--- src/rtl/ps2_pkg.sv ---
// Shared constants and types for the PS/2 keyboard receive path.
package ps2_pkg;

  localparam logic [7:0] PS2_EXT_CODE  = 8'hE0;
  localparam logic [7:0] PS2_BRK_CODE  = 8'hF0;
  localparam int         PS2_DATA_BITS = 8;

  typedef enum logic [1:0] {IDLE, DATA, PARITY, STOP} ps2_state_e;

  typedef struct packed {
    logic       ext;
    logic       brk;
    logic [7:0] code;
  } ps2_entry_t;

endpackage

--- src/rtl/ps2_edge_sync.sv ---
// Brings the raw PS/2 clock/data lines into the clk domain and produces a
// one-cycle strobe on each PS/2 clock falling edge, with data aligned to it.
module ps2_edge_sync #(
  parameter int SYNC_STAGES = 2
) (
  input  logic clk,
  input  logic reset1,
  input  logic kb_clk1,
  input  logic kb_data1,
  output logic fall,
  output logic data
);

  logic [SYNC_STAGES-1:0] clk_sync;
  logic [SYNC_STAGES-1:0] data_sync;
  logic                   clk_prev;

  // Lines idle high, so the chain resets to 1 to avoid a spurious edge.
  always_ff @(posedge clk) begin
    if (reset1) begin
      clk_sync  <= '1;
      data_sync <= '1;
      clk_prev  <= 1'b1;
      fall      <= 1'b0;
      data      <= 1'b1;
    end else begin
      clk_sync  <= {clk_sync[SYNC_STAGES-2:0], kb_clk1};
      data_sync <= {data_sync[SYNC_STAGES-2:0], kb_data1};
      clk_prev  <= clk_sync[SYNC_STAGES-1];
      fall      <= clk_prev & ~clk_sync[SYNC_STAGES-1];
      data      <= data_sync[SYNC_STAGES-1];
    end
  end

endmodule

--- src/rtl/ps2_rx_fifo.sv ---
// PS/2 keyboard receiver: frames 11-bit packets, folds E0/F0 prefixes into
// flags and queues scancodes in a FIFO. Define PS2_PARITY_CHECK_EN to reject odd-parity failures.
module ps2_rx_fifo
  import ps2_pkg::*;
#(
  parameter int FIFO_DEPTH  = 8,
  parameter int SYNC_STAGES = 2,
  parameter int TIMEOUT_CYC = 100000
) (
  input  logic       clk,
  input  logic       reset1,
  input  logic       kb_clk1,
  input  logic       kb_data1,
  output logic [7:0] code_o,
  output logic       ext_o,
  output logic       brk_o,
  output logic       code_valid_o,
  input  logic       code_ready_i,
  output logic       frame_err_o,
  output logic       parity_err_o,
  output logic       overflow_o,
  output logic [7:0] display_o
);

  localparam int AW = $clog2(FIFO_DEPTH);
  localparam int TW = $clog2(TIMEOUT_CYC + 1);

  logic             fall;
  logic             rx_data;
  ps2_state_e       state_q, state_d;
  logic [2:0]       bit_cnt_q, bit_cnt_d;
  logic [7:0]       shift_q, shift_d;
  logic             par_q, par_d;
  logic [TW-1:0]    tmo_q, tmo_d;
  logic             frame_err_d;
  logic             byte_stb_q, byte_stb_d;
  logic             byte_bad_q, byte_bad_d;
  logic             ext_pend, brk_pend;
  logic [AW:0]      wr_ptr, rd_ptr, wr_next, rd_next;
  ps2_entry_t       mem [FIFO_DEPTH];
  ps2_entry_t       new_entry, head_next;
  logic             push_req, push_ok, pop, full, valid_next;

  ps2_edge_sync #(.SYNC_STAGES(SYNC_STAGES)) u_sync (
    .clk      (clk),
    .reset1   (reset1),
    .kb_clk1  (kb_clk1),
    .kb_data1 (kb_data1),
    .fall     (fall),
    .data     (rx_data)
  );

`ifdef PS2_PARITY_CHECK_EN
  localparam bit PAR_CHECK = 1'b1;
  logic par_err_q;
  always_ff @(posedge clk) begin
    if (reset1) par_err_q <= 1'b0;
    else        par_err_q <= byte_stb_d & byte_bad_d;
  end
  assign parity_err_o = par_err_q;
`else
  localparam bit PAR_CHECK = 1'b0;
  assign parity_err_o = 1'b0;
`endif

  // Frame FSM; the watchdog only runs while a frame is in progress.
  always_comb begin
    state_d     = state_q;
    bit_cnt_d   = bit_cnt_q;
    shift_d     = shift_q;
    par_d       = par_q;
    tmo_d       = tmo_q;
    frame_err_d = 1'b0;
    byte_stb_d  = 1'b0;
    byte_bad_d  = 1'b0;
    if (fall) begin
      tmo_d = '0;
      unique case (state_q)
        IDLE: begin
          if (!rx_data) begin
            state_d   = DATA;
            bit_cnt_d = '0;
          end else begin
            frame_err_d = 1'b1;
          end
        end
        DATA: begin
          shift_d   = {rx_data, shift_q[7:1]};
          bit_cnt_d = bit_cnt_q + 3'd1;
          if (bit_cnt_q == 3'(PS2_DATA_BITS - 1)) state_d = PARITY;
        end
        PARITY: begin
          par_d   = rx_data;
          state_d = STOP;
        end
        STOP: begin
          state_d = IDLE;
          if (!rx_data) begin
            frame_err_d = 1'b1;
          end else begin
            byte_stb_d = 1'b1;
            byte_bad_d = PAR_CHECK & ~(^{shift_q, par_q});
          end
        end
      endcase
    end else if (state_q != IDLE) begin
      if (tmo_q == TW'(TIMEOUT_CYC - 1)) begin
        state_d     = IDLE;
        tmo_d       = '0;
        frame_err_d = 1'b1;
      end else begin
        tmo_d = tmo_q + 1'b1;
      end
    end
  end

  always_ff @(posedge clk) begin
    if (reset1) begin
      state_q     <= IDLE;
      bit_cnt_q   <= '0;
      shift_q     <= '0;
      par_q       <= 1'b0;
      tmo_q       <= '0;
      frame_err_o <= 1'b0;
      byte_stb_q  <= 1'b0;
      byte_bad_q  <= 1'b0;
    end else begin
      state_q     <= state_d;
      bit_cnt_q   <= bit_cnt_d;
      shift_q     <= shift_d;
      par_q       <= par_d;
      tmo_q       <= tmo_d;
      frame_err_o <= frame_err_d;
      byte_stb_q  <= byte_stb_d;
      byte_bad_q  <= byte_bad_d;
    end
  end

  assign push_req  = byte_stb_q & ~byte_bad_q &
                     (shift_q != PS2_EXT_CODE) & (shift_q != PS2_BRK_CODE);
  assign pop       = code_valid_o & code_ready_i;
  assign full      = (wr_ptr[AW] != rd_ptr[AW]) && (wr_ptr[AW-1:0] == rd_ptr[AW-1:0]);
  assign push_ok   = push_req & (~full | pop);
  assign wr_next   = wr_ptr + {{AW{1'b0}}, push_ok};
  assign rd_next   = rd_ptr + {{AW{1'b0}}, pop};
  assign valid_next = (wr_next != rd_next);
  assign new_entry = '{ext: ext_pend, brk: brk_pend, code: shift_q};
  // A push landing exactly at the next head slot is forwarded straight out.
  assign head_next = (push_ok && (wr_ptr[AW-1:0] == rd_next[AW-1:0])) ?
                     new_entry : mem[rd_next[AW-1:0]];

  always_ff @(posedge clk) begin
    if (push_ok) mem[wr_ptr[AW-1:0]] <= new_entry;
  end

  always_ff @(posedge clk) begin
    if (reset1) begin
      ext_pend     <= 1'b0;
      brk_pend     <= 1'b0;
      wr_ptr       <= '0;
      rd_ptr       <= '0;
      code_valid_o <= 1'b0;
      code_o       <= '0;
      ext_o        <= 1'b0;
      brk_o        <= 1'b0;
      overflow_o   <= 1'b0;
      display_o    <= '0;
    end else begin
      if (byte_stb_q) begin
        if (byte_bad_q) begin
          ext_pend <= 1'b0;
          brk_pend <= 1'b0;
        end else if (shift_q == PS2_EXT_CODE) begin
          ext_pend <= 1'b1;
        end else if (shift_q == PS2_BRK_CODE) begin
          brk_pend <= 1'b1;
        end else begin
          ext_pend  <= 1'b0;
          brk_pend  <= 1'b0;
          display_o <= shift_q;
          if (!push_ok) overflow_o <= 1'b1;
        end
      end
      wr_ptr       <= wr_next;
      rd_ptr       <= rd_next;
      code_valid_o <= valid_next;
      {ext_o, brk_o, code_o} <= valid_next ? head_next : '0;
    end
  end

endmodule

--- config.mk ---
export PLATFORM = ihp-sg13g2
export DESIGN_NAME = ps2_rx_fifo
export DESIGN_NICKNAME = d
export VERILOG_FILES = /design/src/rtl/ps2_pkg.sv /design/src/rtl/ps2_edge_sync.sv /design/src/rtl/ps2_rx_fifo.sv
export SDC_FILE = /design/constraint.sdc
export NUM_CORES = 1
export LEC_CHECK = 0
export ABC_AREA = 1
export BUFFER_PORTS_ARGS = -buffer_cell sg13g2_buf_1
export CELL_PAD_IN_SITES_DETAIL_PLACEMENT = 0
export CELL_PAD_IN_SITES_GLOBAL_PLACEMENT = 1
export CORE_MARGIN = 20
export CORE_UTILIZATION = 53
export CTS_CLUSTER_DIAMETER = 150
export DETAILED_ROUTE_END_ITERATION = 8
export GPL_ROUTABILITY_DRIVEN = 0
export PLACE_DENSITY = 0.95
export SETUP_SLACK_MARGIN = 0.1
export SLEW_MARGIN = 20
export SYNTH_ARGS = -nofsm -noshare
export SYNTH_HDL_FRONTEND = slang
export SYNTH_SLANG_ARGS = --single-unit
--- constraint.sdc ---
create_clock -name clk -period 3.1 [get_ports clk]
set_input_delay 0.465 -clock clk [delete_from_list [all_inputs] [get_ports clk]]
set_output_delay 0.465 -clock clk [all_outputs]
set_load 0.01 [all_outputs]
==> impl_metrics.env, run 1 <==
export IMPL_required_ns=3.35
export IMPL_crit_fanout=7
export IMPL_clk_pin_slew_ns=0.03
export IMPL_overflow=0
export IMPL_finalClockSkew_ns=0.00861
export IMPL_start_util_pct=54.7
export IMPL_multi_input_area_um2=4620
export IMPL_maxCapViolations=0
export IMPL_hold_viol=0
export IMPL_cts_tree="done"
export IMPL_worst_pin_slew_ns=0.330
export IMPL_switching_share_pct=14.5
export IMPL_rsz0062_at_grt="false"
export IMPL_die_x_um=196
export IMPL_r2r_setup_slack_ns=1.02
export IMPL_grt_max_degree=17
export IMPL_violations="max-fanout violations"
export IMPL_numCtsBuffers=49
export IMPL_grt_pass1_wl_um=35200
export IMPL_p_per_area_nw_per_um2=310
export IMPL_io_buffers=25
export IMPL_antenna_found_initial=0
export IMPL_die_area_um2=38200
export IMPL_io_pins=27
export IMPL_routedWlPerCell_um=21.2
export IMPL_fin_tns_setup_ns=0
export IMPL_dr_wl_metal3_um=9570
export IMPL_arrival_ns=2.32
export IMPL_wl_metal2_um=12100
export IMPL_cts_resized=0
export IMPL_die_h_um=196
export IMPL_num_tap_cells=0
export IMPL_cp_end_kind="register"
export IMPL_grt_total_usage_pct=7.92
export IMPL_synthXorXnorAreaFrac_pct=1.25
export IMPL_ant_nets=0
export IMPL_synth_comb_area_leader="simple AND/OR/NAND/NOR gates"
export IMPL_fmax_mhz=481
export IMPL_post_dp_hpwl_um=16700
export IMPL_seq_area_frac_synth_pct=57.0
export IMPL_grt_pass1_vias=5679
export IMPL_ys_seq_elements=149
export IMPL_reg2reg_from="shift_q[3]"
export IMPL_slew_headroom_pct=86.8
export IMPL_switching_power_mw=0.704
export IMPL_htreeDepth=5
export IMPL_core_area_um2=23400
export IMPL_drv_fanout=1
export IMPL_status="finished with violations"
export IMPL_fin_area_um2=15600
export IMPL_dr_pass1_iters=4
export IMPL_cts_sinks=149
export IMPL_worstReg2RegEnd="brk_o"
export IMPL_period_needed_ns=2.08
export IMPL_syn_to_final_growth_pct=21.9
export IMPL_post_cts_repair_setup_buffers=0
export IMPL_slew_violations=0
export IMPL_power_mw=4.85
export IMPL_p_int_mw=4.14
export IMPL_fill_cells=1146
export IMPL_ys_types=28
export IMPL_routed_wl_um=22300
export IMPL_muxShareOfSynthArea_pct=0
export IMPL_seqPwrFrac_pct=53.7
export IMPL_via_per_inst=5.44
export IMPL_pwr_share_clk_pct=45.5
export IMPL_total_leakage_power_nw=575
export IMPL_via_count=5740
export IMPL_root_buffer="buf_8"
export IMPL_critPathLaunch="shift_q[3]"
export IMPL_reg2regPathDepth=14
export IMPL_start_kind="register"
export IMPL_cts_hold_buf=0
export IMPL_wl_metal4_um=616
export IMPL_period_share_pct=67.0
export IMPL_p_comb_share_pct=0.8
export IMPL_n_antenna_cell=0
export IMPL_rows=40
export IMPL_drt_iter0_drc=241
export IMPL_drive_above_1_share_pct=6.16
export IMPL_place_area_um2=14100
export IMPL_clkLatencyLatePin_ns=0.37
export IMPL_ir_worst_vdd_mv=5.00
export IMPL_nets=1051
export IMPL_ys_warn_count=1
export IMPL_syn_inst=813
export IMPL_setup_viol=0
export IMPL_clk_path_buf_depth=3
export IMPL_regArea_um2=7300
export IMPL_synthSimpleGateAreaFrac_pct=20.3
export IMPL_drc=0
export IMPL_worstSetupPathType="register to register"
export IMPL_cp_endpoint="brk_o"
export IMPL_hold_class="input pin to register"
export IMPL_synth_compound_area_share_pct=14.5
export IMPL_syn_area_um2=12800
export IMPL_min_from="kb_clk1"
export IMPL_syn_avg_cell_area_um2=15.8
## state kept, by name, summed over array words and instances (netlist names), 3 cells and up
| register | count |
|---|---|
| mem | 80 |
| tmo_q | 17 |
| code_o | 8 |
| display_o | 8 |
| shift_q | 8 |
| rd_ptr | 4 |
| wr_ptr | 4 |
| bit_cnt_q | 3 |
## worst min path at each step
stage                                      to  slack (ns)  cells past startpoint
after floorplan                   u_sync.fall        0.25                      1
after global placement            u_sync.fall        0.25                      1
after detailed placement  u_sync.data_sync[1]        0.26                      1
after CTS                  u_sync.clk_sync[0]        0.24                      2
after global routing       u_sync.clk_sync[0]        0.23                      2
final                      u_sync.clk_sync[0]        0.26                      2
## cell usage after synthesis, drive strengths merged
cell | instances | area, um^2
nor3 | 40 | 435
nand4 | 5 | 54.4
xnor2 | 7 | 102
nand2 | 155 | 1130
nor2b | 18 | 163
nand3 | 23 | 209
buf | 51 | 452
a22oi | 2 | 21.7
dfrbpq | 149 | 7300
o21ai | 138 | 1250
inv | 78 | 426
tielo | 1 | 7.26
and2 | 1 | 9.07
a21oi | 63 | 572
tiehi | 1 | 7.26
nor4 | 4 | 54.4
a221oi | 1 | 14.5
nand2b | 10 | 90.7
xor2 | 4 | 58.1
nor2 | 62 | 457
## cell families after synthesis
family                    count (synthesis)
DFF                                     149
AOI/OAI and AO/OA                       204
xor gates and xnor gates                 11
and+or+nand+nor                         318
other                                     2
buffers and inverters                   129
## stage by stage
| step | worst slack [ns] | instances | utilization, % | hold WS [ns] |
|---|---|---|---|---|
| CTS | 1.06 | 1055 | 66.6 | 0.244 |
| detailed placement | 0.936 | 995 | 60.0 | 0.259 |
| global placement | 0.990 | 995 | 60.0 | 0.252 |
| floorplan | 1.54 | 961 | - | 0.245 |
| finish | 1.02 | 1055 | 66.6 | 0.258 |
| global route | 0.842 | 1055 | 66.6 | 0.232 |
## critical path: stages, from the launching register on
cell and delay (ns):
dfrbpq_1 0.24, nor2_1 0.06, nand2_1 0.04, nor2_1 0.03, nor2_1 0.26, nand3_1 0.23, nor2_2 0.17, nand2_2 0.14
nand2_1 0.11, nand2_1 0.07, nand2_1 0.05, nand2_1 0.09, nor2_2 0.16, buf_1 0.23, nor3_1 0.07
## power by group through the flow
stage	combinational (mW)	clock (mW)	sequential, mW
3_5_place_dp	0.0361	0	2.62
6_report	0.0396	2.21	2.60
2_1_floorplan	0.0296	0	2.62
5_1_grt	0.0465	2.31	2.60
3_3_place_gp	0.0359	0	2.62
4_1_cts	0.0362	2.23	2.60
## cell usage in the layout, fill, tap and decap left out, types with 4 or more instances in the layout
cell type	instances
a21oi_1	63
buf_1	85
buf_16	16
buf_8	33
dfrbpq_1	149
inv_1	88
nand2_1	153
nand2b_1	10
nand3_1	23
nand4_1	5
nor2_1	60
nor2b_1	18
nor3_1	30
nor3_2	10
o21ai_1	138
tiehi	149
xnor2_1	7
xor2_1	4
## final cells by class
| class | count | share of cell area (%) |
|---|---|---|
| tie cells | 150 | 6.97 |
| flip-flops and latches | 149 | 46.7 |
| repair buffers | 85 | 3.95 |
| multi-input cells | 533 | 29.6 |
| clock inverters | 11 | 0.383 |
| inverters | 78 | 2.73 |
| clock buffers | 49 | 9.63 |
## layer usage
layer | GRT usage, % | vias to the layer above | part of all wire, %
Metal3 | 12.2 | 102 | 43
Metal5 | 0 | - | 0
Metal1 | - | 3099 | -
Metal4 | 0 | 0 | 2.8
Metal2 | 20.3 | 2539 | 54
(Power assumes the default switching activity.)
==> run 2: changes to the inputs <==
CORE_UTILIZATION = 44   (was 53)
PLACE_DENSITY = 0.85   (was 0.95)
clock period = 1.7 ns   (was 3.1 ns; I/O delays follow)
==> run 2 against run 1 <==
Cell area increased by 3.2%. Critical path depth fell by 5. The flow still finishes with violations (max-fanout violations). First-iteration DRC count grew 3.3%. Sequential power grew 82%. Hold slack got worse by 0.22 ns.
==> impl_metrics.env, run 2 (same netlist as run 1, synthesis figures left out) <==
export IMPL_via_per_inst=5.33
export IMPL_fin_area_um2=16100
export IMPL_violations="max-fanout violations"
export IMPL_busiest_layer="Metal2"
export IMPL_period_needed_ns=1.49
export IMPL_post_dp_hpwl_um=16800
export IMPL_place_area_um2=14500
export IMPL_grt_max_degree=17
export IMPL_regArea_um2=7310
export IMPL_switching_power_mw=1.29
export IMPL_numCtsBuffers=49
export IMPL_grt_pass1_wl_um=35800
export IMPL_p_comb_share_pct=0.8
export IMPL_finalClockSkew_ns=0.0112
export IMPL_core_area_um2=28300
export IMPL_seqPwrFrac_pct=53.6
export IMPL_drt_iter0_drc=249
export IMPL_clk_path_buf_depth=3
export IMPL_grt_pass1_vias=5773
export IMPL_total_leakage_power_nw=854
export IMPL_die_area_um2=44400
export IMPL_arrival_ns=1.72
export IMPL_p_int_mw=7.56
export IMPL_maxCapViolations=0
export IMPL_clk_pin_slew_ns=0.03
export IMPL_path_cells="xor2_1, nor2_1, nand3_1, nand2_1, buf_1, nor3_1, nand2_2, buf_8, o21ai_1"
export IMPL_cts_tree="done"
export IMPL_grt_metal3_usage_pct=11.3
export IMPL_power_mw=8.85
export IMPL_dpl_cell_count=1017
export IMPL_max_stage_delay_ns=0.23
export IMPL_grt_total_usage_pct=6.91
export IMPL_setup_viol=0
export IMPL_fmax_mhz=671
export IMPL_min_from="kb_clk1"
export IMPL_rows=44
export IMPL_io_buffers=25
export IMPL_cpMaxStageDelayCell="nand2_2"
export IMPL_cp_end_kind="register"
export IMPL_p_per_area_nw_per_um2=549
export IMPL_critPathLaunch="wr_ptr[0]"
export IMPL_largest_reg_flops=80
export IMPL_required_ns=1.93
export IMPL_root_buffer="buf_8"
export IMPL_ir_worst_vdd_mv=9.89
export IMPL_hold_viol=0
export IMPL_start_util_pct=45.2
export IMPL_io_pins=27
export IMPL_n_antenna_cell=0
export IMPL_hold_class="input pin to register"
export IMPL_ant_nets=0
export IMPL_use_metal4_pct=0
export IMPL_worstReg2RegEnd="mem[6][5]"
export IMPL_via_count=5762
export IMPL_fill_cells=1508
export IMPL_overflow=0
export IMPL_nets=1077
export IMPL_htreeDepth=5
export IMPL_rsz0062_at_grt="true"
export IMPL_r2r_setup_slack_ns=0.21
export IMPL_worst_pin_slew_ns=0.282
export IMPL_pwr_share_clk_pct=45.6
export IMPL_drc=0
export IMPL_fin_tns_setup_ns=0
export IMPL_drive_above_1_share_pct=10.3
export IMPL_die_x_um=211
export IMPL_cts_sinks=149
export IMPL_final_cell_mix="nand2_1, tiehi, dfrbpq_1, o21ai_1, inv_1"
export IMPL_cts_hold_buf=0
export IMPL_slew_headroom_pct=88.8
export IMPL_drv_fanout=1
export IMPL_clkLatencyLatePin_ns=0.37
export IMPL_die_h_um=211
export IMPL_syn_to_final_growth_pct=25.8
export IMPL_min_to="u_sync.clk_sync[0]"
export IMPL_period_share_pct=87.6
export IMPL_worstSetupPathType="register to register"
export IMPL_metal2_usage_pct=16.9
export IMPL_start_kind="register"
export IMPL_dr_pass1_iters=4
export IMPL_slew_violations=0
export IMPL_reg2regPathDepth=9
export IMPL_reg2reg_from="wr_ptr[0]"
export IMPL_status="finished with violations"
export IMPL_finalNonFillerCells=1081
export IMPL_multi_input_area_um2=4640
export IMPL_hold_depth=2
export IMPL_antenna_found_initial=0
export IMPL_routed_wl_um=22500
export IMPL_num_tap_cells=0
export IMPL_routedWlPerCell_um=20.8
export IMPL_crit_fanout=8
export IMPL_fin_hold_ws_ns=0.0424
export IMPL_switching_share_pct=14.6
[run 2: changes by cell type in the layout (fill, tap and decap cells not counted), sizes merged]
cell and change:
buf +26
[run 2: metal layers]
layer | part of all wire, % | wire, um
Metal2 | 54 | 12000
Metal3 | 44 | 9850
Metal4 | 2.7 | 609
Metal5 | 0 | 0
[run 2: power groups by stage]
stage | Combinational (mW) | Clock (mW) | Sequential [mW]
global placement | 0.0653 | 0 | 4.78
CTS | 0.0660 | 4.07 | 4.74
global route | 0.0851 | 4.24 | 4.74
floorplan | 0.0540 | 0 | 4.78
finish | 0.0718 | 4.03 | 4.74
detailed placement | 0.0660 | 0 | 4.78
[run 2: how the worst max path moves through the flow]
stage / slack, ns / endpoint
after detailed placement: -0.005 / code_o[6]
after global routing: 0.09 / tmo_q[15]
final: 0.21 / mem[6][5]
after global placement: 0.01 / mem[6][0]
after floorplan: 0.35 / code_o[0]
after CTS: 0.12 / code_o[6]
[run 2: cell type report]
cell class	count	area share, %
flip-flops and latches	149	45.3
multi-input cells	533	28.8
clock buffers	49	9.33
tie cells	150	6.75
repair buffers	111	6.74
inverters	78	2.66
clock inverters	11	0.371
[run 2: through the flow]
stage | setup slack [ns] | util, %
after floorplan | 0.352 | -
after global placement | 0.00976 | 51.1
after detailed placement | -0.00540 | 51.1
after CTS | 0.120 | 56.6
after global routing | 0.0880 | 56.9
final | 0.210 | 56.9
[run 2: what timing repair did]
action	4_1_cts	5_1_grt
resized for setup	0	18
setup buffers	0	4
endpoints found under the setup margin	0	79
[run 2: critical path: cells and delay by family, from the launching register on]
family | cells | cell delay [ns]
compound gates | 1 | 0.09
simple gates | 5 | 0.65
xor+xnor | 1 | 0.15
buf+inv | 2 | 0.24
flops | 1 | 0.22
==> run 3: changes to the inputs <==
CORE_UTILIZATION = 53   (was 44)
PLACE_DENSITY = 0.95   (was 0.85)
clock period = 1.9 ns   (was 1.7 ns; I/O delays follow)
==> run 3 against run 2 <==
The flow still finishes with violations (max-fanout violations). Cell count decreased by 1.4%. First-iteration DRC count increased by 11%. Power decreased by 10%. Critical path type unchanged. Critical endpoint is now code_o[7]. Largest cell class unchanged.
==> impl_metrics.env, run 3 (same netlist as run 1, synthesis figures left out) <==
export IMPL_num_tap_cells=0
export IMPL_die_x_um=196
export IMPL_start_util_pct=54.7
export IMPL_slew_violations=0
export IMPL_hold_viol=0
export IMPL_numCtsBuffers=49
export IMPL_n_antenna_cell=0
export IMPL_slew_headroom_pct=81.2
export IMPL_syn_to_final_growth_pct=22.9
export IMPL_cp_end_kind="register"
export IMPL_cp_depth=14
export IMPL_clk_pin_slew_ns=0.03
export IMPL_fin_ws_ns=0.256
export IMPL_io_pins=27
export IMPL_die_h_um=196
export IMPL_crit_fanout=8
export IMPL_required_ns=2.14
export IMPL_dp_slack_ns=0.100
export IMPL_place_area_um2=14200
export IMPL_overflow=0
export IMPL_worstSetupPathType="register to register"
export IMPL_min_to="u_sync.clk_sync[0]"
export IMPL_clk_path_buf_depth=3
export IMPL_hold_depth=2
export IMPL_path_cells="nand2_1, inv_1, nand2_1, nand2_1, buf_2, buf_1, nand2_1, o21ai_1, nand2_1, o21ai_1, nand2_1, o21ai_1, a21oi_1, nor3_2"
export IMPL_p_int_mw=6.76
export IMPL_final_util_pct=67.2
export IMPL_cpMaxStageDelayCell="buf_1"
export IMPL_status="finished with violations"
export IMPL_ir_worst_vdd_mv=14.8
export IMPL_drt_iter0_drc=276
export IMPL_root_buffer="buf_8"
export IMPL_rows=40
export IMPL_drive_above_1_share_pct=7.50
export IMPL_setup_viol=0
export IMPL_grt_total_usage_pct=7.92
export IMPL_finalClockSkew_ns=0.00801
export IMPL_fmax_mhz=608
export IMPL_cts_sinks=149
export IMPL_switching_power_mw=1.17
export IMPL_io_buffers=25
export IMPL_routed_wl_um=22300
export IMPL_routedWlPerCell_um=20.9
export IMPL_total_leakage_power_nw=572
export IMPL_rsz0062_at_grt="false"
export IMPL_grt_max_degree=17
export IMPL_nets=1062
export IMPL_htreeDepth=5
export IMPL_dpl_cell_count=1005
export IMPL_ant_nets=0
export IMPL_seqPwrFrac_pct=53.5
export IMPL_period_needed_ns=1.64
export IMPL_post_dp_hpwl_um=16500
export IMPL_p_per_area_nw_per_um2=503
export IMPL_arrival_ns=1.88
export IMPL_clkLatencyLatePin_ns=0.37
export IMPL_worst_path_most_repeated_cell="nand2_1"
export IMPL_core_area_um2=23400
export IMPL_fin_area_um2=15800
export IMPL_grt_pass1_vias=5775
export IMPL_r2r_setup_slack_ns=0.26
export IMPL_antenna_found_initial=0
export IMPL_die_area_um2=38200
export IMPL_start_kind="register"
export IMPL_pwr_share_clk_pct=45.7
export IMPL_fin_tns_setup_ns=0
export IMPL_final_cell_mix="nand2_1, dfrbpq_1, tiehi, o21ai_1, inv_1"
export IMPL_fin_hold_ws_ns=0.0714
export IMPL_layout_commonest_cell="nand2_1"
export IMPL_via_per_inst=5.39
export IMPL_power_mw=7.93
export IMPL_drc=0
export IMPL_min_from="kb_clk1"
export IMPL_finalNonFillerCells=1066
export IMPL_dr_pass1_iters=4
export IMPL_maxCapViolations=0
export IMPL_reg2reg_from="code_valid_o"
export IMPL_worst_pin_slew_ns=0.471
export IMPL_cp_top_family="simple AND/OR/NAND/NOR gates"
export IMPL_period_share_pct=86.5
export IMPL_reg2regPathDepth=14
export IMPL_cts_tree="done"
export IMPL_drv_fanout=1
export IMPL_p_comb_share_pct=0.8
export IMPL_switching_share_pct=14.7
export IMPL_max_stage_delay_ns=0.20
export IMPL_violations="max-fanout violations"
export IMPL_via_count=5744
export IMPL_worst_path_buf_inv=3
export IMPL_grt_pass1_wl_um=35400
export IMPL_hold_class="input pin to register"
export IMPL_largest_reg_flops=80
export IMPL_worstReg2RegEnd="code_o[7]"
[run 3: layout make-up]
class | count | area (um^2)
Timing Repair Buffer | 96 | 753
Sequential cell | 149 | 7300
Tie cell | 150 | 1090
Inverter | 78 | 426
Fill cell | 1119 | 7690
Multi-Input combinational cell | 533 | 4620
Clock buffer | 49 | 1500
Clock inverter | 11 | 59.9
[run 3: repair_timing]
action | in CTS | in global routing
endpoints found under the hold margin | 0 | 0
setup buffers | 0 | 1
hold buffers | 0 | 0
endpoints found under the setup margin | 0 | 4
resized for setup | 0 | 3
[run 3: power groups by stage]
stage | registers [mW] | logic (mW) | clock network, mW
global placement | 4.28 | 0.0582 | 0
CTS | 4.24 | 0.0586 | 3.65
floorplan | 4.28 | 0.0483 | 0
global route | 4.24 | 0.0739 | 3.80
finish | 4.24 | 0.0638 | 3.62
detailed placement | 4.28 | 0.0584 | 0
[run 3: routing by layer]
metal	routed length [um]	track usage [%]	part of all wire, %	vias up
Metal2	12100	19.8	54	2544
Metal3	9660	12.6	43	92
Metal5	0	0	0	-
Metal1	-	-	-	3108
Metal4	515	0	2.3	0
[run 3: worst max path at each step]
stage                       startpoint        end  slack [ns]
after detailed placement  code_ready_i      ext_o        0.10
final                     code_valid_o  code_o[7]        0.26
after global routing      code_valid_o      ext_o        0.10
after floorplan           code_ready_i  code_o[0]        0.52
after global placement    code_ready_i  code_o[4]        0.15
after CTS                 code_valid_o      ext_o        0.24
